--- config.mk ---
export PLATFORM = ihp-sg13g2
export DESIGN_NAME = exp_datapath_flat
export DESIGN_NICKNAME = d
export VERILOG_FILES = /design/src/rtl/exp_datapath_pkg.sv /design/src/rtl/exp_datapath_if.sv /design/src/rtl/exp_bit_counter.sv /design/src/rtl/exp_datapath.sv /design/src/flat_wrapper.sv
export SDC_FILE = /design/constraint.sdc
export NUM_CORES = 1
export LEC_CHECK = 0
export BUFFER_PORTS_ARGS = -buffer_cell sg13g2_buf_4
export CAP_MARGIN = 40
export CORE_UTILIZATION = 53
export DETAILED_ROUTE_END_ITERATION = 10
export GPL_TIMING_DRIVEN = 0
export MAX_ROUTING_LAYER = Metal4
export PLACE_DENSITY = 0.73
export SLEW_MARGIN = 20
export SYNTH_ARGS = -nofsm -noshare
export SYNTH_HDL_FRONTEND = slang
export SYNTH_SLANG_ARGS = --single-unit
--- constraint.sdc ---
create_clock -name clk -period 1.8 [get_ports clk]
set_input_delay 0.18 -clock clk [delete_from_list [all_inputs] [get_ports clk]]
set_output_delay 0.18 -clock clk [all_outputs]
set_load 0.02 [all_outputs]
--- src/rtl/exp_datapath_pkg.sv ---
// Shared definitions for the square-and-multiply exponentiator: control-word
// layout and select encodings used by both the controller and the datapath.
package exp_pkg;

  localparam int unsigned CTRL_BITS = 8;

  // Control word bit positions, MSB to LSB
  localparam int unsigned CB_LOADA    = 7;
  localparam int unsigned CB_LOADCOUN = 6;
  localparam int unsigned CB_LOADB    = 5;
  localparam int unsigned CB_SHIFTB   = 4;
  localparam int unsigned CB_LOADC    = 3;
  localparam int unsigned CB_SCOUN    = 2;
  localparam int unsigned CB_SC_HI    = 1;
  localparam int unsigned CB_SC_LO    = 0;

  typedef enum logic [1:0] {
    SC_ONE  = 2'b00,
    SC_SQR  = 2'b01,
    SC_MUL  = 2'b10,
    SC_HOLD = 2'b11
  } sc_sel_e;

  typedef enum logic {
    SCOUN_LOAD = 1'b0,
    SCOUN_DEC  = 1'b1
  } scoun_sel_e;

  typedef logic [CTRL_BITS-1:0] ctrl_word_t;

  function automatic ctrl_word_t make_ctrl(
    input logic       load_a,
    input logic       load_coun,
    input logic       load_b,
    input logic       shift_b,
    input logic       load_c,
    input scoun_sel_e s_coun,
    input sc_sel_e    s_c
  );
    ctrl_word_t w;
    w                     = '0;
    w[CB_LOADA]           = load_a;
    w[CB_LOADCOUN]        = load_coun;
    w[CB_LOADB]           = load_b;
    w[CB_SHIFTB]          = shift_b;
    w[CB_LOADC]           = load_c;
    w[CB_SCOUN]           = s_coun;
    w[CB_SC_HI:CB_SC_LO]  = s_c;
    return w;
  endfunction

endpackage

--- src/rtl/exp_datapath_if.sv ---
// Controller-to-datapath bus: operand inputs, 8-bit control word fields and
// the status/result returned to the controller.
interface exp_datapath_if #(
  parameter int unsigned W = 8
);
  logic [W-1:0] a_in;
  logic [W-1:0] b_in;
  logic         LoadA;
  logic         LoadCoun;
  logic         LoadB;
  logic         ShiftB;
  logic         LoadC;
  logic         S_Coun;
  logic [1:0]   S_C;
  logic         equals;
  logic         prevRegB;
  logic [W-1:0] result;

  modport master (
    output a_in, b_in, LoadA, LoadCoun, LoadB, ShiftB, LoadC, S_Coun, S_C,
    input  equals, prevRegB, result
  );

  modport slave (
    input  a_in, b_in, LoadA, LoadCoun, LoadB, ShiftB, LoadC, S_Coun, S_C,
    output equals, prevRegB, result
  );
endinterface

--- src/rtl/exp_bit_counter.sv ---
// Exponent bit counter: loads W or decrements (saturating at zero);
// equals flags the exhausted count.
module exp_bit_counter
  import exp_pkg::*;
#(
  parameter int unsigned W  = 8,
  parameter int unsigned CW = $clog2(W + 1)
) (
  input  logic       clk,
  input  logic       rst_n,
  input  logic       load_en,
  input  scoun_sel_e sel,
  output logic       equals
);

  logic [CW-1:0] cnt;

  always_ff @(posedge clk or negedge rst_n) begin
    if (!rst_n) begin
      cnt <= '0;
    end else if (load_en) begin
      if (sel == SCOUN_LOAD) begin
        cnt <= CW'(W);
      end else if (cnt != '0) begin
        cnt <= cnt - CW'(1);
      end
    end
  end

  assign equals = (cnt == '0);

endmodule

--- src/rtl/exp_datapath.sv ---
// Datapath of the left-to-right square-and-multiply exponentiator; executes
// the control word each cycle and returns equals/prevRegB to the controller.
module exp_datapath
  import exp_pkg::*;
#(
  parameter int unsigned W = 8
) (
  input logic           clk,
  input logic           rst_n,
  exp_datapath_if.slave bus
);

  logic [W-1:0] a_q;
  logic [W-1:0] b_q;
  logic [W-1:0] c_q;
  logic [W-1:0] c_next;
  sc_sel_e      sc_sel;

  assign sc_sel = sc_sel_e'(bus.S_C);

  // W-bit products keep only the low W bits of the full product (mod 2^W);
  // operands are the pre-edge registers, so LoadA with SC_MUL uses old A.
  always_comb begin
    c_next = c_q;
    unique case (sc_sel)
      SC_ONE:  c_next = W'(1);
      SC_SQR:  c_next = c_q * c_q;
      SC_MUL:  c_next = c_q * a_q;
      SC_HOLD: c_next = c_q;
    endcase
  end

  always_ff @(posedge clk or negedge rst_n) begin
    if (!rst_n) begin
      a_q <= '0;
      b_q <= '0;
      c_q <= W'(1);
    end else begin
      if (bus.LoadA) begin
        a_q <= bus.a_in;
      end
      if (bus.LoadB) begin
        b_q <= bus.b_in;
      end else if (bus.ShiftB) begin
        b_q <= {b_q[W-2:0], 1'b0};
      end
      if (bus.LoadC) begin
        c_q <= c_next;
      end
    end
  end

  exp_bit_counter #(
    .W (W)
  ) u_bit_counter (
    .clk     (clk),
    .rst_n   (rst_n),
    .load_en (bus.LoadCoun),
    .sel     (scoun_sel_e'(bus.S_Coun)),
    .equals  (bus.equals)
  );

  assign bus.prevRegB = b_q[W-1];
  assign bus.result   = c_q;

endmodule

--- src/flat_wrapper.sv ---
// flat-port wrapper written by rule: the top's interface ports become plain ports
module exp_datapath_flat import exp_pkg::*;
#(
  parameter int unsigned W = 8
)
  (clk, rst_n, bus_a_in, bus_b_in, bus_LoadA, bus_LoadCoun, bus_LoadB, bus_ShiftB, bus_LoadC, bus_S_Coun, bus_S_C, bus_equals, bus_prevRegB, bus_result);
  exp_datapath_if #(.W(W)) bus_i ();
  input logic clk;
  input logic rst_n;
  input wire logic [$bits(bus_i.a_in)-1:0] bus_a_in;
  input wire logic [$bits(bus_i.b_in)-1:0] bus_b_in;
  input wire logic [$bits(bus_i.LoadA)-1:0] bus_LoadA;
  input wire logic [$bits(bus_i.LoadCoun)-1:0] bus_LoadCoun;
  input wire logic [$bits(bus_i.LoadB)-1:0] bus_LoadB;
  input wire logic [$bits(bus_i.ShiftB)-1:0] bus_ShiftB;
  input wire logic [$bits(bus_i.LoadC)-1:0] bus_LoadC;
  input wire logic [$bits(bus_i.S_Coun)-1:0] bus_S_Coun;
  input wire logic [$bits(bus_i.S_C)-1:0] bus_S_C;
  output wire logic [$bits(bus_i.equals)-1:0] bus_equals;
  output wire logic [$bits(bus_i.prevRegB)-1:0] bus_prevRegB;
  output wire logic [$bits(bus_i.result)-1:0] bus_result;
  assign bus_i.a_in = bus_a_in;
  assign bus_i.b_in = bus_b_in;
  assign bus_i.LoadA = bus_LoadA;
  assign bus_i.LoadCoun = bus_LoadCoun;
  assign bus_i.LoadB = bus_LoadB;
  assign bus_i.ShiftB = bus_ShiftB;
  assign bus_i.LoadC = bus_LoadC;
  assign bus_i.S_Coun = bus_S_Coun;
  assign bus_i.S_C = bus_S_C;
  assign bus_equals = bus_i.equals;
  assign bus_prevRegB = bus_i.prevRegB;
  assign bus_result = bus_i.result;
  exp_datapath #(.W(W)) u_core (.clk(clk), .rst_n(rst_n), .bus(bus_i));
endmodule
==> results.ini, run 1 <==
[grt]
gr-usage-metal3_pct=12.4
grt_max_degree=9
grt_pass1_wl_mm=17.4
gr-usage-metal2_pct=23.6
grt-ovfl-total=0
track_usage_pct=12.2
busiest_layer=Metal2
antenna_found_initial=0
grt_pass1_vias=2871
gr-usage-metal4_pct=0.521

[clock_tree]
postCtsHoldBufs=0
cts_tree=done
clk_pin_slew_ps=50
clock_latency_ps=200
clock_sinks=28
numCtsBuffers=5
clockBufferDepth=2
cts-htree-levels=2
cts-root-buf=buf_4

[route]
route.detailed.drc=0
ant_nets=0
first_iter_violations=242
dr.pass1.iters=4
routedWlPerCell_um=22.7
vias=2990
viasPerCell=6.15
routed_wl_mm=11.0

[synthesis]
synth_top_area_cell=dfrbpq_1
syn-num-nets=408
netlist_top_cells_count=nand2_1, o21ai_1, a21oi_1
synth.top_cell.area_share_pct=28.4
yosys_warnings=1
yosysSeqAreaShare_pct=28.4
synth_compound_area_share_pct=22.4
synth_top_flop_cell=dfrbpq_1
yosysMostFrequentCell=nand2_1
ys_seq_elements=28
synth.top_cells.by_area=dfrbpq_1, xnor2_1, o21ai_1
synth_simple_gate_area_share_pct=25.3
synth.distinct_cells=29
synth_comb_area_leader=simple AND/OR/NAND/NOR gates
synth_area_um2=4820
synth_xor_area_share_pct=12.6
muxShareOfSynthArea_pct=4.18
syn_inst=382
avgSynthCellArea_um2=12.6

[placement]
portBuffers=28
routabilityCongestion=0.620
hpwlAfterDp_mm=8.02

[power_and_ir_drop]
ir_drop_v=0.00370
p_leak_nw=197
finalPower_mw=2.90
powerDensity_nw_per_um2=475

[die]
tap_cells=0
die_w_um=130
rows=24
die_area_um2=17000
start_util_pct=56.0
core-area_um2=8620
ios=36
die_h_um=130

[worst_setup_path]
cp-start-kind=flop
cpMaxStageDelayCell=dfrbpq_2
end_kind=flop
crit_type=reg2reg
crit_required_ps=1870
cp_cell_sequence=buf_8 > buf_16 > nand4_1 > o21ai_1 > buf_2 > buf_1 > nand2_2 > and3_1 > mux2_2 > o21ai_1 > buf_1 > a22oi_1 > or3_1 > a21o_1 > o21ai_1
path_max_fanout=7
path_common_cell=o21ai_1
cp.arrival_ps=2040
slowest_delay_ps=220
rr_worst_depth=15

[flow_run]
cap_violations=0

[final_layout]
diodes=0
area_delta_synth_final_pct=26.6
fillerInstances=431
finalNetCount=511
drive_gt1_share_pct=16.5

[sta]
fanout_violations=0
finalHoldWorstSlack_ps=126
tightest_slew_ps=228
drv_slew=0
max_freq_ghz=0.507
finalCritPeriodShare_pct=110
slew-limit-headroom_pct=90.9
fin_ws_ps=-173
setup_tns_ps=-373
rsz0062_at_grt=true
hold_viol_final=0
period_needed_ps=1970
fin_skew_ps=5.50
final-setup-viol-count=3

[min_path]
min_path_type=in2reg
whs_path_depth=3

[outcome]
violations=setup timing
status=complete, but fails checks

[power breakdown]
| part | internal [mW] | switching, mW |
|---|---|---|
| registers | 0.984 | 0.0666 |
| logic | 0.744 | 0.847 |
| clock network | 0.122 | 0.136 |
[sequential cells by signal (all words and copies together), names as in the netlist]
name / flops
u_core.a_q: 8
u_core.b_q: 8
u_core.bus.result: 8
u_core.u_bit_counter.cnt: 4
[final cells by class]
| class | count | area, um^2 | share of cell area (%) |
|---|---|---|---|
| clock buffer | 8 | 94.3 | 1.55 |
| timing repair buffer | 101 | 1130 | 18.5 |
| inverter | 14 | 76.2 | 1.25 |
| sequential | 28 | 1380 | 22.7 |
| buffer | 26 | 250 | 4.10 |
| multi-input combinational | 309 | 3170 | 51.9 |
[timing repair]
item / in CTS / in global routing
cloned: 0 / 0
endpoints found under the setup margin: 4 / 4
resized for setup: 35 / 20
setup buffers: 35 / 16
pin swaps: 22 / 32
[layout by cell type (no fill, tap or decap), types with 4 or more instances in the layout]
cell type,count
a21o_1,4
a21oi_1,33
a21oi_2,4
a221oi_1,4
a22oi_1,17
and2_1,10
buf_1,77
buf_2,13
buf_4,34
buf_8,9
dfrbpq_1,21
dfrbpq_2,7
inv_1,14
mux2_1,10
nand2_1,49
nand2_2,6
nand2b_1,8
nand4_1,6
nor2_1,21
nor2b_1,14
nor3_1,7
o21ai_1,50
or2_1,5
or3_1,5
xnor2_1,33
xor2_1,9
[final timing paths]
path / slack [ps] / startpoint / end
hold reg to reg: 290 / u_core.u_bit_counter.cnt[2]$_DFFE_PN0P_ / u_core.u_bit_counter.cnt[2]$_DFFE_PN0P_
setup / recovery: -170 / u_core.a_q[3]$_DFFE_PN0P_ / u_core.bus.result[6]$_DFFE_PN0P_
setup reg to reg: -170 / u_core.a_q[3]$_DFFE_PN0P_ / u_core.bus.result[6]$_DFFE_PN0P_
min in group asynchronous: 370 / rst_n / u_core.bus.result[1]$_DFFE_PN0P_
max in group asynchronous: 870 / rst_n / u_core.bus.result[3]$_DFFE_PN0P_
hold / removal: 130 / bus_b_in[6] / u_core.b_q[6]$_DFFE_PN0P_
[per-layer routing]
metal | part of all wire [%] | wire length (um) | vias to the layer above
Metal1 | - | - | 1533
Metal2 | 53 | 5830 | 1336
Metal3 | 41 | 4550 | 121
Metal4 | 6.0 | 668 | 0
Metal5 | 0 | 0 | -
[worst max-delay path: cells and delay by family (launching register included)]
family	cells	cell delay, ps
AO/OA/AOI/OAI	5	550
buffers and inverters	5	480
AND/OR/NAND/NOR	4	470
flip-flops	1	220
multiplexers	1	140
[kinds of logic after synthesis]
logic type / after synthesis
AND/OR/NAND/NOR: 144
AO/OA/AOI/OAI: 112
buffers and inverters: 45
XOR/XNOR: 42
flip-flops: 28
multiplexers: 11
[metrics by stage]
step	utilization [%]	setup WS (ps)	area [um^2]	instances
6_report	70.8	-173	6110	486
5_1_grt	70.8	-297	6110	486
4_1_cts	68.4	-86.1	5900	473
3_5_place_dp	62.6	-387	5400	433
3_3_place_gp	60.7	-286	5230	410
2_1_floorplan	-	-103	4830	382
Note: power is estimated with default switching activity, not from simulation.
==> run 2: changes to the inputs <==
- PLACE_DENSITY: 0.73 -> 0.85
==> run 2 against run 1 <==
Net effect: sequential power about the same; setup slack improved by 33 ps; largest cell class unchanged; core utilization decreased by 1.1 points; design area decreased by 1.5%; the run still ends with setup timing unresolved; fmax increased by 1.7%; flip-flop and latch count unchanged; power increased by 1.7%; non-clock buffer count decreased by 5; first-iteration DRC count increased by 8.7%; clock skew about the same; global-route usage increased by 0.85 points.
==> results.ini, run 2 (synthesized netlist as in run 1, its figures left out) <==
[grt]
grt_pass1_vias=2886  ; was 2871
grt-ovfl-total=0  ; unchanged
grt_pass1_wl_mm=18.5  ; was 17.4 mm
antenna_found_initial=0  ; unchanged
track_usage_pct=13.0  ; was 12.2%
grt_max_degree=9  ; unchanged

[sta]
finalCritPeriodShare_pct=108  ; was 110%
period_needed_ps=1940  ; was 1970 ps
final-setup-viol-count=2  ; was 3
rsz0062_at_grt=true  ; unchanged
tightest_slew_ps=242  ; was 228 ps
drv_slew=0  ; unchanged
fin_skew_ps=5.32  ; was 5.50 ps
slew-limit-headroom_pct=90.3  ; was 90.9%
fanout_violations=0  ; unchanged
max_freq_ghz=0.516  ; was 0.507 GHz
hold_viol_final=0  ; unchanged
fin_ws_ps=-140  ; was -173 ps
finalHoldWorstSlack_ps=135  ; was 126 ps

[worst_setup_path]
cp_cell_sequence=buf_8 > nand2_2 > xnor2_1 > xnor2_1 > xnor2_1 > buf_2 > mux2_2 > o21ai_1 > buf_2 > and4_1 > o21ai_1 > a21o_1 > o21ai_1  ; was buf_8 > buf_16 > nand4_1 > o21ai_1 > buf_2 > buf_1 > nand2_2 > and3_1 > mux2_2 > o21ai_1 > buf_1 > a22oi_1 > or3_1 > a21o_1 > o21ai_1
crit_required_ps=1870  ; about the same
cp.buffers_inverters=3  ; was 5
crit_family=compound AO/OA/AOI/OAI gates  ; unchanged
rr_worst_depth=13  ; was 15
cp.arrival_ps=2010  ; was 2040 ps
r2r_slack_ps=-140  ; was -170 ps
r2r-end=u_core.bus.result[6]$_DFFE_PN0P_  ; unchanged
path_max_fanout=4  ; was 7
end_kind=flop  ; unchanged
crit_type=reg2reg  ; unchanged
cp-start-kind=flop  ; unchanged
slowest_delay_ps=210  ; was 220 ps
cpMaxStageDelayCell=dfrbpq_2  ; unchanged
r2r-start=u_core.a_q[3]$_DFFE_PN0P_  ; unchanged

[clock_tree]
clockBufferDepth=2  ; unchanged
cts-htree-levels=2  ; unchanged
clk_pin_slew_ps=50  ; about the same
postCtsHoldBufs=0  ; unchanged
clock_latency_ps=200  ; about the same
cts_tree=done  ; unchanged
clock_sinks=28  ; unchanged
numCtsBuffers=5  ; unchanged
cts-root-buf=buf_4  ; unchanged

[die]
start_util_pct=56.0  ; unchanged
die_h_um=130  ; unchanged
tap_cells=0  ; unchanged
core-area_um2=8620  ; unchanged
die_area_um2=17000  ; unchanged
die_w_um=130  ; unchanged
rows=24  ; unchanged
ios=36  ; unchanged

[min_path]
min_path_type=in2reg  ; unchanged
hold_start=bus_b_in[0]  ; was bus_b_in[6]
whs_path_depth=3  ; unchanged
hold_path_end=u_core.b_q[0]$_DFFE_PN0P_  ; was u_core.b_q[6]$_DFFE_PN0P_

[route]
dr.pass1.iters=5  ; was 4
routedWlPerCell_um=24.5  ; was 22.7 um
ant_nets=0  ; unchanged
viasPerCell=6.50  ; was 6.15
route.detailed.drc=0  ; unchanged
routed_wl_mm=11.8  ; was 11.0 mm
vias=3126  ; was 2990
first_iter_violations=263  ; was 242

[power_and_ir_drop]
p_leak_nw=208  ; was 197 nW
finalPower_mw=2.95  ; was 2.90 mW
ir_drop_v=0.00872  ; was 0.00370 V
powerDensity_nw_per_um2=491  ; was 475 nW/um^2

[final_layout]
fillerInstances=410  ; was 431
final_cell_mix=buf_1, o21ai_1, nand2_1, a21oi_1, buf_4  ; was buf_1, o21ai_1, nand2_1, buf_4
utilization_pct=69.7  ; was 70.8%
final_common_cell=buf_1  ; unchanged
drive_gt1_share_pct=15.6  ; was 16.5%
area_delta_synth_final_pct=24.6  ; was 26.6%
fin_area_um2=6010  ; was 6110 um^2
regArea_um2=1380  ; unchanged
diodes=0  ; unchanged
multi_input_area_um2=3160  ; was 3170 um^2
finalNetCount=506  ; was 511

[placement]
portBuffers=28  ; unchanged
hpwlAfterDp_mm=8.13  ; was 8.02 mm
dp_slack_ps=-388  ; was -387 ps
routabilityCongestion=0.610  ; was 0.620
place_area_um2=5400  ; unchanged

[flow_run]
cap_violations=0  ; unchanged

[outcome]
status=complete, but fails checks  ; unchanged
violations=setup timing  ; unchanged

==> run 2: per-layer routing <==
metal	wire length, um	track usage [%]
Metal2	5970	25.9
Metal3	4620	12.9
Metal5	0	-
Metal4	1170	0.411
==> run 2: worst register-to-register path, delay by kind of cell, from the launching register on <==
kind,cells,stage delay [ps]
xor+xnor,3,440
compound gates,4,460
mux,1,190
flops,1,210
buf+inv,3,310
simple gates,2,190
==> run 2: worst max path at each step <==
stage	start	slack, ps	to	cells past startpoint
after detailed placement	u_core.bus.result[3]$_DFFE_PN0P_	-390	u_core.bus.result[6]$_DFFE_PN0P_	12
after floorplan	u_core.bus.result[4]$_DFFE_PN0P_	-100	u_core.bus.result[6]$_DFFE_PN0P_	12
final	u_core.a_q[3]$_DFFE_PN0P_	-140	u_core.bus.result[6]$_DFFE_PN0P_	13
after global routing	u_core.bus.result[3]$_DFFE_PN0P_	-280	u_core.bus.result[6]$_DFFE_PN0P_	13
after global placement	u_core.bus.result[4]$_DFFE_PN0P_	-270	u_core.bus.result[6]$_DFFE_PN0P_	12
after CTS	u_core.a_q[2]$_DFFE_PN0P_	-70	u_core.bus.result[6]$_DFFE_PN0P_	12
==> run 2: repair_timing <==
action / 4_1_cts / 5_1_grt
setup buffers: 40 / 8
cloned: 0 / 0
pin swaps: 25 / 33
setup endpoints to repair: 4 / 4
gates resized for setup: 39 / 15
==> run 2: where the power goes <==
part           total (mW)  internal [mW]  switching (mW)
clock               0.260          0.122           0.138
sequential           1.05          0.984          0.0703
combinational        1.64          0.761           0.875
==> run 2: final cells by class <==
cell class	count	share of cell area, %
Buffer	25	4.41
Timing Repair Buffer	97	17.2
Inverter	14	1.27
Multi-Input combinational cell	309	52.5
Clock buffer	8	1.57
Sequential cell	28	23.0
==> run 2: per-stage QoR <==
step	std cells	TNS, ps
floorplan	382	-126
global placement	410	-547
detailed placement	433	-977
CTS	475	-102
global route	481	-664
finish	481	-267
